<file path="config.mk">
export PLATFORM = ihp-sg13g2
export DESIGN_NAME = pong_game_ctrl
export DESIGN_NICKNAME = d
export VERILOG_FILES = /design/src/rtl/pong_game_ctrl.sv
export SDC_FILE = /design/constraint.sdc
export NUM_CORES = 1
export LEC_CHECK = 0
export ABC_AREA = 1
export BUFFER_PORTS_ARGS = -buffer_cell sg13g2_buf_2
export CAP_MARGIN = 40
export CELL_PAD_IN_SITES_DETAIL_PLACEMENT = 0
export CELL_PAD_IN_SITES_GLOBAL_PLACEMENT = 1
export CORE_AREA = 18 18 153 156
export CTS_CLUSTER_SIZE = 8
export DETAILED_ROUTE_END_ITERATION = 8
export DIE_AREA = 0 0 171 174
export GPL_TIMING_DRIVEN = 0
export PLACE_DENSITY_LB_ADDON = 0.1
export SLEW_MARGIN = 20
export SYNTH_ARGS = -nofsm -noshare
export SYNTH_HDL_FRONTEND = slang
export SYNTH_SLANG_ARGS = --single-unit
</file>
<file path="constraint.sdc">
create_clock -name clk25 -period 2.41 [get_ports clk25]
set_input_delay 0.1205 -clock clk25 [delete_from_list [all_inputs] [get_ports clk25]]
set_output_delay 0.1205 -clock clk25 [all_outputs]
set_load 0.05 [all_outputs]
</file>
<file path="src/rtl/pong_game_ctrl.sv">
// Ping-pong game sequencer: keyboard-held paddles, per-frame ball physics, scoring and
// serve/win sequencing. All outputs are registers feeding the pixel renderer.
module pong_game_ctrl #(
    parameter int SCREEN_W     = 640,
    parameter int SCREEN_H     = 480,
    parameter int PADDLE_H     = 64,
    parameter int PADDLE_W     = 8,
    parameter int PADDLE_X_L   = 16,
    parameter int PADDLE_X_R   = 616,
    parameter int PADDLE_STEP  = 4,
    parameter int BALL_SIZE    = 8,
    parameter int BALL_SPEED   = 2,
    parameter int SERVE_FRAMES = 60,
    parameter int WIN_SCORE    = 9
) (
    input  logic       clk25,
    input  logic       reset,
    input  logic [7:0] kb_code,
    input  logic       kb_break,
    input  logic       kb_strobe,
    input  logic       frame_tick,
    output logic [9:0] paddle_l_y,
    output logic [9:0] paddle_r_y,
    output logic [9:0] ball_x,
    output logic [9:0] ball_y,
    output logic [3:0] score_l,
    output logic [3:0] score_r,
    output logic [2:0] game_state,
    output logic       winner
);
    // state     | meaning
    // S_IDLE    | waiting for space to start a match
    // S_SERVE   | ball parked at centre for SERVE_FRAMES frames
    // S_PLAY    | ball in motion, paddle hits and misses evaluated
    // S_SCORE   | one-frame pause after a miss
    // S_OVER    | match won, outputs frozen until space
    typedef enum logic [2:0] {
        S_IDLE  = 3'd0,
        S_SERVE = 3'd1,
        S_PLAY  = 3'd2,
        S_SCORE = 3'd3,
        S_OVER  = 3'd4
    } state_t;

    localparam int CW = $clog2(SERVE_FRAMES + 1);
    localparam logic [CW-1:0] CNT_LAST = CW'(SERVE_FRAMES - 1);
    localparam logic [9:0] STEP    = 10'(PADDLE_STEP);
    localparam logic [9:0] PAD_MAX = 10'(SCREEN_H - PADDLE_H);
    localparam logic [9:0] PAD_H   = 10'(PADDLE_H);
    localparam logic [9:0] PAD_MID = 10'((SCREEN_H - PADDLE_H) / 2);
    localparam logic [9:0] SPEED   = 10'(BALL_SPEED);
    localparam logic [9:0] SIZE    = 10'(BALL_SIZE);
    localparam logic [9:0] CTR_X   = 10'((SCREEN_W - BALL_SIZE) / 2);
    localparam logic [9:0] CTR_Y   = 10'((SCREEN_H - BALL_SIZE) / 2);
    localparam logic [9:0] BOT_Y   = 10'(SCREEN_H - BALL_SIZE);
    localparam logic [9:0] SCR_H   = 10'(SCREEN_H);
    localparam logic [9:0] RGT_X   = 10'(SCREEN_W - BALL_SIZE);
    localparam logic [9:0] FACE_L  = 10'(PADDLE_X_L + PADDLE_W);
    localparam logic [9:0] FACE_R  = 10'(PADDLE_X_R - BALL_SIZE);
    localparam logic [3:0] WIN     = 4'(WIN_SCORE);

    state_t          state, state_nxt;
    logic [3:0]      held, held_nxt;
    logic            dx_pos, dx_nxt, dy_pos, dy_nxt;
    logic [CW-1:0]   serve_cnt, cnt_nxt;
    logic [9:0]      pl_nxt, pr_nxt, bx_nxt, by_nxt;
    logic [3:0]      sl_nxt, sr_nxt;
    logic            winner_nxt;
    logic [9:0]      y_mv, x_mv;
    logic            dy_mv, dx_mv, miss_l, miss_r, ov_l, ov_r;
    logic            space_make;

    function automatic logic [9:0] move_pad(input logic [9:0] y, input logic up, input logic dn);
        if (up && !dn)
            return (y >= STEP) ? y - STEP : 10'd0;
        else if (dn && !up)
            return (y + STEP > PAD_MAX) ? PAD_MAX : y + STEP;
        else
            return y;
    endfunction

    assign space_make = kb_strobe && !kb_break && (kb_code == 8'h29);
    assign game_state = state;

    // held bits: 0 W (left up), 1 S (left down), 2 O (right up), 3 L (right down)
    always_comb begin
        held_nxt = held;
        if (kb_strobe) begin
            case (kb_code)
                8'h1D:   held_nxt[0] = ~kb_break;
                8'h1B:   held_nxt[1] = ~kb_break;
                8'h44:   held_nxt[2] = ~kb_break;
                8'h4B:   held_nxt[3] = ~kb_break;
                default: held_nxt = held;
            endcase
        end
    end

    // Ball physics against pre-update paddle positions; paddle faces take priority over misses.
    always_comb begin
        y_mv   = ball_y;
        dy_mv  = dy_pos;
        x_mv   = ball_x;
        dx_mv  = dx_pos;
        miss_l = 1'b0;
        miss_r = 1'b0;
        ov_l   = (ball_y + SIZE > paddle_l_y) && (ball_y < paddle_l_y + PAD_H);
        ov_r   = (ball_y + SIZE > paddle_r_y) && (ball_y < paddle_r_y + PAD_H);
        if (!dy_pos) begin
            if (ball_y <= SPEED) begin
                y_mv  = 10'd0;
                dy_mv = 1'b1;
            end else begin
                y_mv = ball_y - SPEED;
            end
        end else if (ball_y + SIZE + SPEED >= SCR_H) begin
            y_mv  = BOT_Y;
            dy_mv = 1'b0;
        end else begin
            y_mv = ball_y + SPEED;
        end
        if (!dx_pos) begin
            if (ball_x >= FACE_L && ball_x - SPEED < FACE_L && ov_l) begin
                x_mv  = FACE_L;
                dx_mv = 1'b1;
            end else if (ball_x < SPEED) begin
                miss_r = 1'b1;
            end else begin
                x_mv = ball_x - SPEED;
            end
        end else begin
            if (ball_x <= FACE_R && ball_x + SPEED > FACE_R && ov_r) begin
                x_mv  = FACE_R;
                dx_mv = 1'b0;
            end else if (ball_x + SPEED > RGT_X) begin
                miss_l = 1'b1;
            end else begin
                x_mv = ball_x + SPEED;
            end
        end
    end

    always_comb begin
        state_nxt  = state;
        pl_nxt     = paddle_l_y;
        pr_nxt     = paddle_r_y;
        bx_nxt     = ball_x;
        by_nxt     = ball_y;
        dx_nxt     = dx_pos;
        dy_nxt     = dy_pos;
        sl_nxt     = score_l;
        sr_nxt     = score_r;
        cnt_nxt    = serve_cnt;
        winner_nxt = winner;
        if (frame_tick && (state == S_SERVE || state == S_PLAY)) begin
            pl_nxt = move_pad(paddle_l_y, held[0], held[1]);
            pr_nxt = move_pad(paddle_r_y, held[2], held[3]);
        end
        case (state)
            S_IDLE: begin
                if (space_make) begin
                    state_nxt = S_SERVE;
                    sl_nxt    = 4'd0;
                    sr_nxt    = 4'd0;
                    bx_nxt    = CTR_X;
                    by_nxt    = CTR_Y;
                    dx_nxt    = 1'b1;
                    cnt_nxt   = '0;
                end
            end
            S_SERVE: begin
                if (frame_tick) begin
                    bx_nxt = CTR_X;
                    by_nxt = CTR_Y;
                    if (serve_cnt == CNT_LAST) begin
                        state_nxt = S_PLAY;
                        cnt_nxt   = '0;
                    end else begin
                        cnt_nxt = serve_cnt + 1'b1;
                    end
                end
            end
            S_PLAY: begin
                if (frame_tick) begin
                    if (miss_l) begin
                        sl_nxt    = (score_l >= WIN) ? WIN : score_l + 4'd1;
                        dx_nxt    = 1'b1;
                        state_nxt = S_SCORE;
                    end else if (miss_r) begin
                        sr_nxt    = (score_r >= WIN) ? WIN : score_r + 4'd1;
                        dx_nxt    = 1'b0;
                        state_nxt = S_SCORE;
                    end else begin
                        bx_nxt = x_mv;
                        by_nxt = y_mv;
                        dx_nxt = dx_mv;
                        dy_nxt = dy_mv;
                    end
                end
            end
            S_SCORE: begin
                if (frame_tick) begin
                    if (score_l == WIN || score_r == WIN) begin
                        state_nxt  = S_OVER;
                        winner_nxt = (score_r == WIN);
                    end else begin
                        state_nxt = S_SERVE;
                        bx_nxt    = CTR_X;
                        by_nxt    = CTR_Y;
                        dy_nxt    = 1'b1;
                    end
                end
            end
            S_OVER: begin
                if (space_make)
                    state_nxt = S_IDLE;
            end
            default: state_nxt = S_IDLE;
        endcase
    end

    always_ff @(posedge clk25 or negedge reset) begin
        if (!reset) begin
            state      <= S_IDLE;
            held       <= 4'd0;
            paddle_l_y <= PAD_MID;
            paddle_r_y <= PAD_MID;
            ball_x     <= CTR_X;
            ball_y     <= CTR_Y;
            dx_pos     <= 1'b1;
            dy_pos     <= 1'b1;
            score_l    <= 4'd0;
            score_r    <= 4'd0;
            serve_cnt  <= '0;
            winner     <= 1'b0;
        end else begin
            state      <= state_nxt;
            held       <= held_nxt;
            paddle_l_y <= pl_nxt;
            paddle_r_y <= pr_nxt;
            ball_x     <= bx_nxt;
            ball_y     <= by_nxt;
            dx_pos     <= dx_nxt;
            dy_pos     <= dy_nxt;
            score_l    <= sl_nxt;
            score_r    <= sr_nxt;
            serve_cnt  <= cnt_nxt;
            winner     <= winner_nxt;
        end
    end

endmodule

</file>
Word level (Yosys, flattened, before mapping) --
Index checks and enable logic that the tools add are counted.
Storage, ports and cells: register bits 64, output and inout bits 52, input port bits 13, word-level logic and storage cells 196
Operators by class: magnitude comparators 18, mux-type cells 79, bitwise logic cells 1, reduce and logical (&&, ||, !) cells 42, equality and inequality tests 26, add/sub/neg operators 15
Operators with widths (number):
- two-way mux 10 bit | 30
- one-hot mux 10 bit (4 select lines) | 2
- two-way mux 4 bit | 8
- adder 10 x 2 -> 10 bit (second input constant) | 3
- two-way mux 3 bit | 9
- two-way mux 1 bit | 21
- adder 10 x 3 -> 10 bit (second input constant) | 2
- adder 10 x 7 -> 10 bit (second input constant) | 2
- >= comparator 10 x 3 -> 1 bit (second input constant) | 2
- > comparator 10 bit | 2
- > comparator 10 bit (second input constant) | 2
- > comparator 10 x 9 -> 1 bit (second input constant) | 2
- less-than comparator 10 bit | 2
- inequality test 2 bit (second input constant) | 10
- subtractor 10 x 2 -> 10 bit (second input constant) | 2
- subtractor 10 x 3 -> 10 bit (second input constant) | 2
- two-way mux 6 bit | 3
- equality test 8 x 5 -> 1 bit (second input constant) | 2
- equality test 8 x 7 -> 1 bit (second input constant) | 2
- one-hot mux 4 bit (2 select lines) | 2
- one-hot mux 3 bit (5 select lines) | 1
- logical AND 1 bit | 13
- one-hot mux 6 bit (2 select lines) | 1
- AND reduction 2 bit | 6
- 33 further kinds | 50

Longest topological paths before layout --
Gate-level depths: netlist (run 1).
depth in word-level cells 10, mapped depth 19, depth with buffers taken out 18

Worst setup path after synthesis (run 1) --
Ideal clock, no wire load.
path type reg-to-reg, from reg ball_y[4], to reg ball_x[1], stages on the path, launching flop included 17, path buffers 2, path slack 690 ps, required time 2290 ps, arrival 1600 ps, cell sequence dfrbpq_1 -> buf_8 -> inv_8 -> nor2_1 -> nand3_1 -> buf_2 -> nor2_1 -> nand2_1 -> xnor2_1 -> nand2b_1 -> nand3b_1 -> nor2_1 -> nand2_2 -> nand2_1 -> nand2_1 -> nand2_1 -> nand2_1
On the way: word-level cells in the longest chain between the ends 10, elaborated cells on any way between the ends 25
Ends and longest elaborated chain:
- start: declaration | RTL line 25 | output logic [9:0] ball_y,
- start signal: assignment | RTL line 242 | ball_y <= by_nxt;
- adder 10 x 4 -> 10 bit | RTL line 107, 108
- > comparator 10 bit, on equally long branches | RTL line 107, 108
- logical AND 1 bit, on equally long branches | RTL line 107, 108
- logical AND 1 bit, on equally long branches | RTL line 123, 132
- two-way mux 10 bit, on equally long branches | RTL line 123, 132
- two-way mux 10 bit | RTL line 122 | if (!dx_pos) begin
- two-way mux 10 bit | RTL line 189 | end else if (miss_r) begin
- two-way mux 10 bit | RTL line 185 | if (miss_l) begin
- two-way mux 10 bit | RTL line 184 | if (frame_tick) begin
- one-hot mux 10 bit (4 select lines) | RTL line 159 | case (state)
- end signal: assignment | RTL line 241 | ball_x <= bx_nxt;
- end: declaration | RTL line 24 | output logic [9:0] ball_x,
Several ways; a longest one is shown, not always the timed one. The select of a mux whose other input is x is not followed. A chain may end at the register's enable or synchronous reset.

Worst setup path in the final report (run 1) --
from reg ball_y[4], to reg ball_y[9]
On the way: word-level cells in the longest chain between the ends 9, elaborated cells on any way between the ends 28
Ends and longest elaborated chain:
- adder 10 x 4 -> 10 bit | RTL line 107, 108, 116
- adder 10 x 2 -> 10 bit | RTL line 116 | end else if (ball_y + SIZE + SPEED >= SCR_H) begin
- >= comparator 10 x 9 -> 1 bit | RTL line 116
- two-way mux 10 bit | RTL line 116
- two-way mux 10 bit | RTL line 109 | if (!dy_pos) begin
- two-way mux 10 bit | RTL line 189
- two-way mux 10 bit | RTL line 185
- two-way mux 10 bit | RTL line 184
- one-hot mux 10 bit (4 select lines) | RTL line 159
Several ways; a longest one is shown, not always the timed one. The select of a mux whose other input is x is not followed.

==> results of run 1 <==
## power groups by stage
stage                     clock (mW)  combinational, mW  sequential [mW]
after floorplan                    0               1.36             1.91
after global placement             0               2.01             1.76
after detailed placement           0               2.07             1.76
after CTS                      0.843               2.08             1.74
after global routing           0.892               2.30             1.77
final                          0.823               2.08             1.74
## layout make-up
class	instances	area (um^2)
fillers	1128	8570
plain buffers	27	288
multi-input cells	538	4790
inverters	101	586
repair buffers	85	749
clock buffers	17	392
flip-flops and latches	58	2840
clock inverters	6	32.7
tie cells	6	43.5
## worst max-delay path: stages, from the launching register on
cell and delay [ps]:
dfrbpq_1 200, buf_8 80, buf_1 220, inv_8 70, nor2_1 140, nand3_1 100
buf_2 110, nor2_1 60, nand2_1 80, xnor2_1 220, xnor2_1 160, nand2_2 80
nor2_2 150, nand2_1 80, a21o_1 120, a21oi_1 60
## cell usage after synthesis (5+ instances only)
master    instances  area share, %
buf_1            15            1.3
nand2_1         166             14
dfrbpq_1         58             33
nor3_1           16            1.7
nor4_1            5           0.64
o21ai_1          74            7.9
nand2_2          12            1.5
inv_1            91            5.8
buf_4             5           0.85
nor2b_1           9           0.96
a21oi_1          35            3.7
nand4_1           9            1.2
a22oi_1          23            2.9
nand2b_1         11            1.2
inv_2             7           0.60
nor2_1           80            6.8
nand3_1          38            4.0
nor2_2           10            1.3
xnor2_1          27            4.6
## what timing repair did
| action | in CTS | in global routing |
|---|---|---|
| hold buffers | 3 | 0 |
| setup buffers | 0 | 0 |
| endpoints found under the hold margin | 4 | 0 |
## sequential cells by signal, indices dropped and copies added, names as in the netlist
signal,flops
ball_x,9
ball_y,9
dx_pos,1
dy_pos,1
game_state,3
held,4
paddle_l_y,8
paddle_r_y,8
score_l,4
score_r,4
serve_cnt,6
winner,1
## cells by family after synthesis
kind of cell    Yosys count  synth area share (%)
compound gates          141                  16.0
flops                    58                  33.4
other cells               1                0.0853
simple gates            369                  35.5
xor+xnor                 28                  4.77
buf+inv                 128                  10.3
## layer usage
layer	track usage, %	up-vias	wire [um]
Metal1	-	2601	-
Metal5	0	-	0
Metal3	13.8	106	8410
Metal2	22.0	2262	10000
Metal4	0	0	724
## through the flow
step                util [%]  instance area [um^2]  total power [mW]  cells  hold slack, ps
finish                  53.2                  9720              4.64    838            11.4
global route            53.2                  9720              4.96    838            7.99
CTS                     53.2                  9720              4.67    838            1.65
detailed placement      50.6                  9250              3.83    812             283
global placement        49.6                  9080              3.77    788             281
floorplan                  -                  8550              3.27    730             202
## path summary, 6_finish.rpt
path	depth (start not counted)	slack [ps]	from	endpoint
worst max-delay path	15	350	ball_y[4]	ball_y[9]
worst min-delay path	3	10	kb_code[2]	held[0]
worst max register to register	15	350	ball_y[4]	ball_y[9]
worst min register to register	2	300	ball_y[1]	ball_y[1]
max in group asynchronous	4	1780	reset	ball_x[1]
min in group asynchronous	3	300	reset	paddle_l_y[8]
## cells in the final DEF (no fill, tap or decap), types with 7 or more instances in the layout
master    instances
a21oi_1          35
a22oi_1          23
buf_1            39
buf_2            62
buf_8            19
dfrbpq_1         58
inv_1            97
inv_2             7
nand2_1         166
nand2_2          12
nand2b_1         11
nand3_1          38
nand4_1           9
nor2_1           80
nor2_2           10
nor2b_1           9
nor3_1           16
o21ai_1          74
xnor2_1          27
==> flow_summary.json, run 1 <==
{
  "die_area_um2": 29800,
  "slew_headroom_pct": 89.7,
  "drv_slew": 0,
  "p_switching_mw": 1.85,
  "fin_skew_ps": 6.09,
  "core_area_um2": 18300,
  "clkLatencyLatePin_ps": 340,
  "synth-seq-cells": 58,
  "wl_per_cell_um": 22.9,
  "initial_core_util_pct": 46.5,
  "worst_pin_slew_ps": 259,
  "port_buffers": 58,
  "leakage_nw": 571,
  "clk_path_buf_depth": 2,
  "cts_made_buffers": 17,
  "viasPerCell": 5.93,
  "p_seq_share_pct": 37.5,
  "setup_viol": 0,
  "gp_congestion": 0.481,
  "intPower_mw": 2.79,
  "grt_max_degree": 17,
  "period_share_pct": 85.4,
  "end_kind": "flop",
  "vias": 4969,
  "status": "complete, but fails checks",
  "maxCapViolations": 0,
  "ys.flop_type": "dfrbpq_1",
  "cts_tree": "built",
  "cts_sinks": 58,
  "antenna_found_initial": 0,
  "fin_tns_setup_ps": 0,
  "syn_avg_cell_area_um2": 11.7,
  "crit_arrival_ps": 2270,
  "netlist_area_um2": 8510,
  "pre_cts_ws_ps": 372,
  "antenna_cells": 0,
  "syn_to_final_growth_pct": 14.2,
  "p_sw_share_pct": 39.8,
  "taps": 0,
  "drive_above_1_share_pct": 15.3,
  "postRouteAntennaNets": 0,
  "drt_iter0_drc": 282,
  "fin_crit_ps": 2060,
  "cts_root_buf": "buf_4",
  "routed_wl_um": 19200,
  "pwr-share-clk_pct": 17.7,
  "grt_overflow": 0,
  "hold_violations": 0,
  "path_class": "flop to flop",
  "power.density_nw_per_um2": 478,
  "ys_seq_area_share_pct": 33.4,
  "dpl.hpwl_um": 15200,
  "cp_max_fo": 8,
  "die_w_um": 171,
  "ys_types": 33,
  "power_frac_comb_pct": 44.7,
  "drcViolationCount": 0,
  "yosysWarnings": 1,
  "die_h_um": 174,
  "fin_nets": 847,
  "clk_pin_slew_ps": 30,
  "grt_setup_unrepaired": "false",
  "cts.repair.resized": 0,
  "hold_path_class": "primary input to flop",
  "drt_pass1_iterations": 4,
  "ir_worst_vdd_v": 0.0103,
  "gr-usage-all-layers_pct": 8.75,
  "drv_fanout": 1,
  "max_freq_mhz": 486,
  "cp_data_required_time_ps": 2620,
  "violations": "max-fanout violations",
  "htreeDepth": 4,
  "setup_ws_ps": 353,
  "grt_pass1_wl_um": 30100,
  "netlist_instances": 725,
  "placementRows": 36,
  "start_kind": "flop",
  "first_global_vias": 4852,
  "io_pins": 65
}
Power figures use the tool's default switching activity.
==> inputs of run 2 (changes only) <==
Settings changed: CORE_AREA 18 18 153 156 to 18 18 151 154, CTS_BUF_LIST set to sg13g2_buf_8, DIE_AREA 0 0 171 174 to 0 0 169 172.
==> run 2 against run 1 <==
  * The run still ends with max-fanout violations unresolved
  * Clock skew fell by 2.0 ps
  * Cell count fell by 0.36%
  * Combinational power barely moved
  * Final area fell by 0.41%
  * Die area fell by 2.3%
  * Sequential share of layout area rose by 0.12 points
  * Largest power group unchanged
  * Highest routed layer is now Metal5
==> flow_summary.json, run 2 (synthesis gave the netlist of run 1 again) <==
{
  "status": "complete, but fails checks",
  "violations": "max-fanout violations",
  "power.density_nw_per_um2": 479,
  "holdPathStages": 2,
  "fin_nets": 844,
  "hold_slack_ps": 81.8,
  "drv_slew": 0,
  "antenna_found_initial": 0,
  "htreeDepth": 4,
  "leakage_nw": 526,
  "intPower_mw": 2.80,
  "grt_pass1_wl_um": 30300,
  "cts.repair.resized": 0,
  "p_seq_share_pct": 37.6,
  "rr_worst_depth": 15,
  "initial_core_util_pct": 48.6,
  "p_switching_mw": 1.84,
  "fin_util_pct": 55.2,
  "cts_root_buf": "buf_8",
  "pre_cts_ws_ps": 378,
  "drt_iter0_drc": 226,
  "cts_made_buffers": 17,
  "io_pins": 65,
  "setup_ws_ps": 355,
  "cts_sinks": 58,
  "postCtsSetupBuffers": 0,
  "vias": 4944,
  "grt_max_degree": 17,
  "path_class": "flop to flop",
  "gp_congestion": 0.487,
  "ir_worst_vdd_v": 0.00774,
  "start_kind": "flop",
  "hold_path_class": "primary input to flop",
  "pwr-share-clk_pct": 17.9,
  "postRouteAntennaNets": 0,
  "clk_pin_slew_ps": 30,
  "hold_path_end": "held[2]",
  "viasPerCell": 5.92,
  "fin_tns_setup_ps": 0,
  "wl_per_cell_um": 22.3,
  "routed_wl_um": 18700,
  "fin_skew_ps": 4.09,
  "cts_tree": "built",
  "cp_max_fo": 8,
  "final_cell_mix": "nand2_1 (166), inv_1 (97), nor2_1 (80)",
  "first_global_vias": 4971,
  "crit_arrival_ps": 2150,
  "syn_to_final_growth_pct": 13.7,
  "clkLatencyLatePin_ps": 220,
  "die_area_um2": 29100,
  "r2r_slack_ps": 360,
  "drcViolationCount": 0,
  "die_h_um": 172,
  "die_w_um": 169,
  "core_area_um2": 17500,
  "grt_overflow": 0,
  "fin_crit_ps": 2050,
  "clk_path_buf_depth": 2,
  "hold_start": "kb_break",
  "worstReg2RegEnd": "ball_y[9]",
  "gr-usage-all-layers_pct": 9.11,
  "cp_data_required_time_ps": 2510,
  "cts_hold_buf": 0,
  "period_share_pct": 85.3,
  "mostFrequentLayoutCell": "nand2_1",
  "grt_setup_unrepaired": "false",
  "dpl.hpwl_um": 15000,
  "port_buffers": 58,
  "drt_pass1_iterations": 4,
  "drive_above_1_share_pct": 15.3,
  "worst_pin_slew_ps": 285,
  "max_freq_mhz": 487,
  "end_kind": "flop",
  "slew_headroom_pct": 88.6,
  "antenna_cells": 0,
  "top_regs": "ball_x (9), ball_y (9)",
  "hold_violations": 0,
  "taps": 0,
  "reg2reg_from": "ball_y[4]",
  "drv_fanout": 1,
  "setup_viol": 0,
  "power_frac_comb_pct": 44.5,
  "placementRows": 35,
  "maxCapViolations": 0,
  "p_sw_share_pct": 39.6
}
## run 2: changes by cell type in the layout (fill, tap and decap cells not counted)
cell and delta:
buf_4 -1, dlygate4sd3_1 -3, buf_8 +1
## run 2: power groups by stage
stage	registers [mW]	clock network, mW	logic, mW
6_report	1.75	0.830	2.07
3_3_place_gp	1.76	0	2.00
2_1_floorplan	1.91	0	1.36
4_1_cts	1.75	0.854	2.07
5_1_grt	1.77	0.906	2.30
3_5_place_dp	1.76	0	2.07
## run 2: layout make-up
class	count	area, um^2
fill	1066	7840
multi-input combinational	538	4790
sequential	58	2840
timing repair buffer	82	700
inverter	101	586
clock buffer	17	401
buffer	27	288
tie	6	43.5
clock inverter	6	32.7
## run 2: stage by stage
step / total power, mW / area [um^2] / cells
CTS: 4.68 / 9680 / 835
global placement: 3.76 / 9080 / 788
detailed placement: 3.83 / 9250 / 812
global route: 4.98 / 9680 / 835
finish: 4.64 / 9680 / 835
floorplan: 3.27 / 8550 / 730
## run 2: worst max path at each step
stage | start | to | slack, ps | depth (start not counted)
2_1_floorplan | ball_y[4] | ball_x[1] | 690 | 16
3_3_place_gp | ball_y[4] | ball_y[9] | 640 | 14
3_5_place_dp | ball_y[4] | ball_y[9] | 380 | 15
4_1_cts | ball_y[4] | ball_y[9] | 340 | 15
5_1_grt | ball_y[4] | ball_y[9] | 130 | 15
6_report | ball_y[4] | ball_y[9] | 360 | 15
## run 2: critical path, cell delays in order (launching register included)
cell	delay (ps)
dfrbpq_1	200
buf_8	80
buf_1	220
inv_8	70
nor2_1	160
nand3_1	100
buf_2	120
nor2_1	60
nand2_1	80
xnor2_1	210
xnor2_1	150
nand2_2	80
nor2_2	140
nand2_1	80
a21o_1	120
a21oi_1	60
## run 2: routing by layer
metal   wire length [um]  vias to the layer above  track usage [%]
Metal5                18                        -                0
Metal4               756                        2           0.0161
Metal3              8150                      110             14.1
Metal2              9730                     2228             23.5
Metal1                 -                     2604                -
==> inputs of run 3 (changes only) <==
Settings changed: GPL_TIMING_DRIVEN 0 to 1, SETUP_SLACK_MARGIN set to 0.4.
==> run 3 against run 2 <==
  * The run still ends with max-fanout violations unresolved
  * Clock skew is 3.0 ps higher
  * Power is 1.7% lower
  * Die area stayed put
  * Combinational power is 8% lower
  * Setup slack better by 280 ps
  * Count of clock-buffer cells in the layout stayed put
  * Sequential share of layout area is 0.87 points higher
  * Via count is 0.67% lower
  * Clock power is 0.7% higher
  * Utilization is 1.6 points lower
  * Critical path type unchanged
  * Critical endpoint is now ball_x[1]
==> flow_summary.json, run 3 (synthesis gave the netlist of run 1 again) <==
{
  "status": "complete, but fails checks",
  "violations": "max-fanout violations",
  "intPower_mw": 2.73,
  "io_pins": 65,
  "htreeDepth": 4,
  "p_seq_share_pct": 39.8,
  "instances_no_fill": 809,
  "maxCapViolations": 0,
  "endpoint": "ball_x[1]",
  "power.density_nw_per_um2": 485,
  "routed_wl_um": 18100,
  "end_kind": "flop",
  "cp_max_fo": 7,
  "die_w_um": 169,
  "fin_nets": 818,
  "cts_root_buf": "buf_8",
  "core_area_um2": 17500,
  "cp_data_required_time_ps": 2510,
  "path_class": "flop to flop",
  "worstReg2RegEnd": "ball_x[1]",
  "pre_cts_ws_ps": 620,
  "r2r_slack_ps": 640,
  "postRouteAntennaNets": 0,
  "dpl.hpwl_um": 14400,
  "drcViolationCount": 0,
  "cts.repair.resized": 0,
  "ir_worst_vdd_v": 0.0187,
  "grt_pass1_wl_um": 29400,
  "leakage_nw": 542,
  "die_h_um": 172,
  "n_fill_cell": 1062,
  "gp_congestion": 0.512,
  "wl_per_cell_um": 22.4,
  "pwr-share-clk_pct": 18.3,
  "max_freq_mhz": 565,
  "cts_hold_buf": 0,
  "syn_to_final_growth_pct": 10.5,
  "grt_max_degree": 17,
  "antenna_found_initial": 0,
  "crit_arrival_ps": 1880,
  "slew_headroom_pct": 89.6,
  "grt_setup_unrepaired": "false",
  "clk_pin_slew_ps": 30,
  "period_share_pct": 73.5,
  "reg2reg_from": "ball_y[4]",
  "drv_slew": 0,
  "vias": 4911,
  "drt_iter0_drc": 218,
  "hold_violations": 0,
  "startpoint": "ball_y[4]",
  "antenna_cells": 0,
  "cts_tree": "built",
  "hold_path_class": "primary input to flop",
  "drive_above_1_share_pct": 14.5,
  "final_cell_mix": "nand2_1 (166), inv_1 (97), nor2_1 (80)",
  "p_sw_share_pct": 40.2,
  "mostFrequentLayoutCell": "nand2_1",
  "fin_util_pct": 53.7,
  "cts_sinks": 58,
  "viasPerCell": 6.07,
  "postCtsSetupBuffers": 0,
  "drt_pass1_iterations": 4,
  "setup_ws_ps": 639,
  "fin_tns_setup_ps": 0,
  "die_area_um2": 29100,
  "worst_pin_slew_ps": 261,
  "port_buffers": 58,
  "initial_core_util_pct": 48.6,
  "start_kind": "flop",
  "fin_crit_ps": 1770,
  "fin_skew_ps": 7.09,
  "clkLatencyLatePin_ps": 220,
  "rr_worst_depth": 16,
  "dp_cells": 783,
  "cts_made_buffers": 17,
  "gr-usage-all-layers_pct": 8.69,
  "top_regs": "ball_x (9), ball_y (9)",
  "taps": 0,
  "clk_path_buf_depth": 2,
  "first_global_vias": 4864,
  "drv_fanout": 1,
  "power_frac_comb_pct": 41.9,
  "setup_viol": 0,
  "placementRows": 35,
  "p_switching_mw": 1.83,
  "grt_overflow": 0
}
## run 3: how the worst min path moves through the flow
stage | endpoint | startpoint | slack [ps] | depth (start not counted)
CTS | held[3] | kb_break | 70 | 2
detailed placement | held[2] | held[2] | 280 | 2
floorplan | held[3] | kb_break | 200 | 1
global placement | held[2] | held[2] | 280 | 2
global route | held[3] | kb_break | 70 | 2
finish | held[3] | kb_break | 80 | 2
## run 3: worst max-delay path: stages (launching register included)
cell      delay (ps)
dfrbpq_1         280
inv_8             60
nor2_1           140
nand3_1          200
buf_1            110
nand2_1           30
nand2_1          110
inv_1            120
a21oi_1           80
nand2_1           80
nand2_1           70
a21oi_1           80
nand3_1           80
nand2_1           60
nand2_1           60
nand2_1           50
nand2_1           40
## run 3: per-stage QoR
| step | total power, mW | cell area, um^2 | hold WS, ps |
|---|---|---|---|
| CTS | 4.57 | 9380 | 67.6 |
| finish | 4.57 | 9400 | 79.4 |
| global route | 4.86 | 9400 | 70.6 |
| detailed placement | 3.73 | 8950 | 285 |
| global placement | 3.71 | 8950 | 279 |
| floorplan | 3.27 | 8550 | 202 |
## run 3: area by class of cell
class | count | area (um^2) | area share [%]
multi-input combinational | 538 | 4790 | 50.9
sequential | 58 | 2840 | 30.2
timing repair buffer | 83 | 709 | 7.54
inverter | 101 | 586 | 6.23
clock buffer | 17 | 401 | 4.26
tie | 6 | 43.5 | 0.463
clock inverter | 6 | 32.7 | 0.347
## run 3: per-layer routing
layer / part of all wire (%) / wire (um) / GRT usage, % / up-vias
Metal5: 0.011 / 2 / 0 / -
Metal3: 44 / 8030 / 13.8 / 95
Metal1: - / - / - / 2545
Metal4: 2.9 / 529 / 0 / 2
Metal2: 53 / 9580 / 22.1 / 2269
## run 3: power by group through the flow
stage / Clock, mW / Combinational, mW / Sequential [mW]
CTS: 0.846 / 1.91 / 1.82
global route: 0.897 / 2.12 / 1.85
floorplan: 0 / 1.36 / 1.91
finish: 0.836 / 1.91 / 1.82
detailed placement: 0 / 1.90 / 1.83
global placement: 0 / 1.89 / 1.82
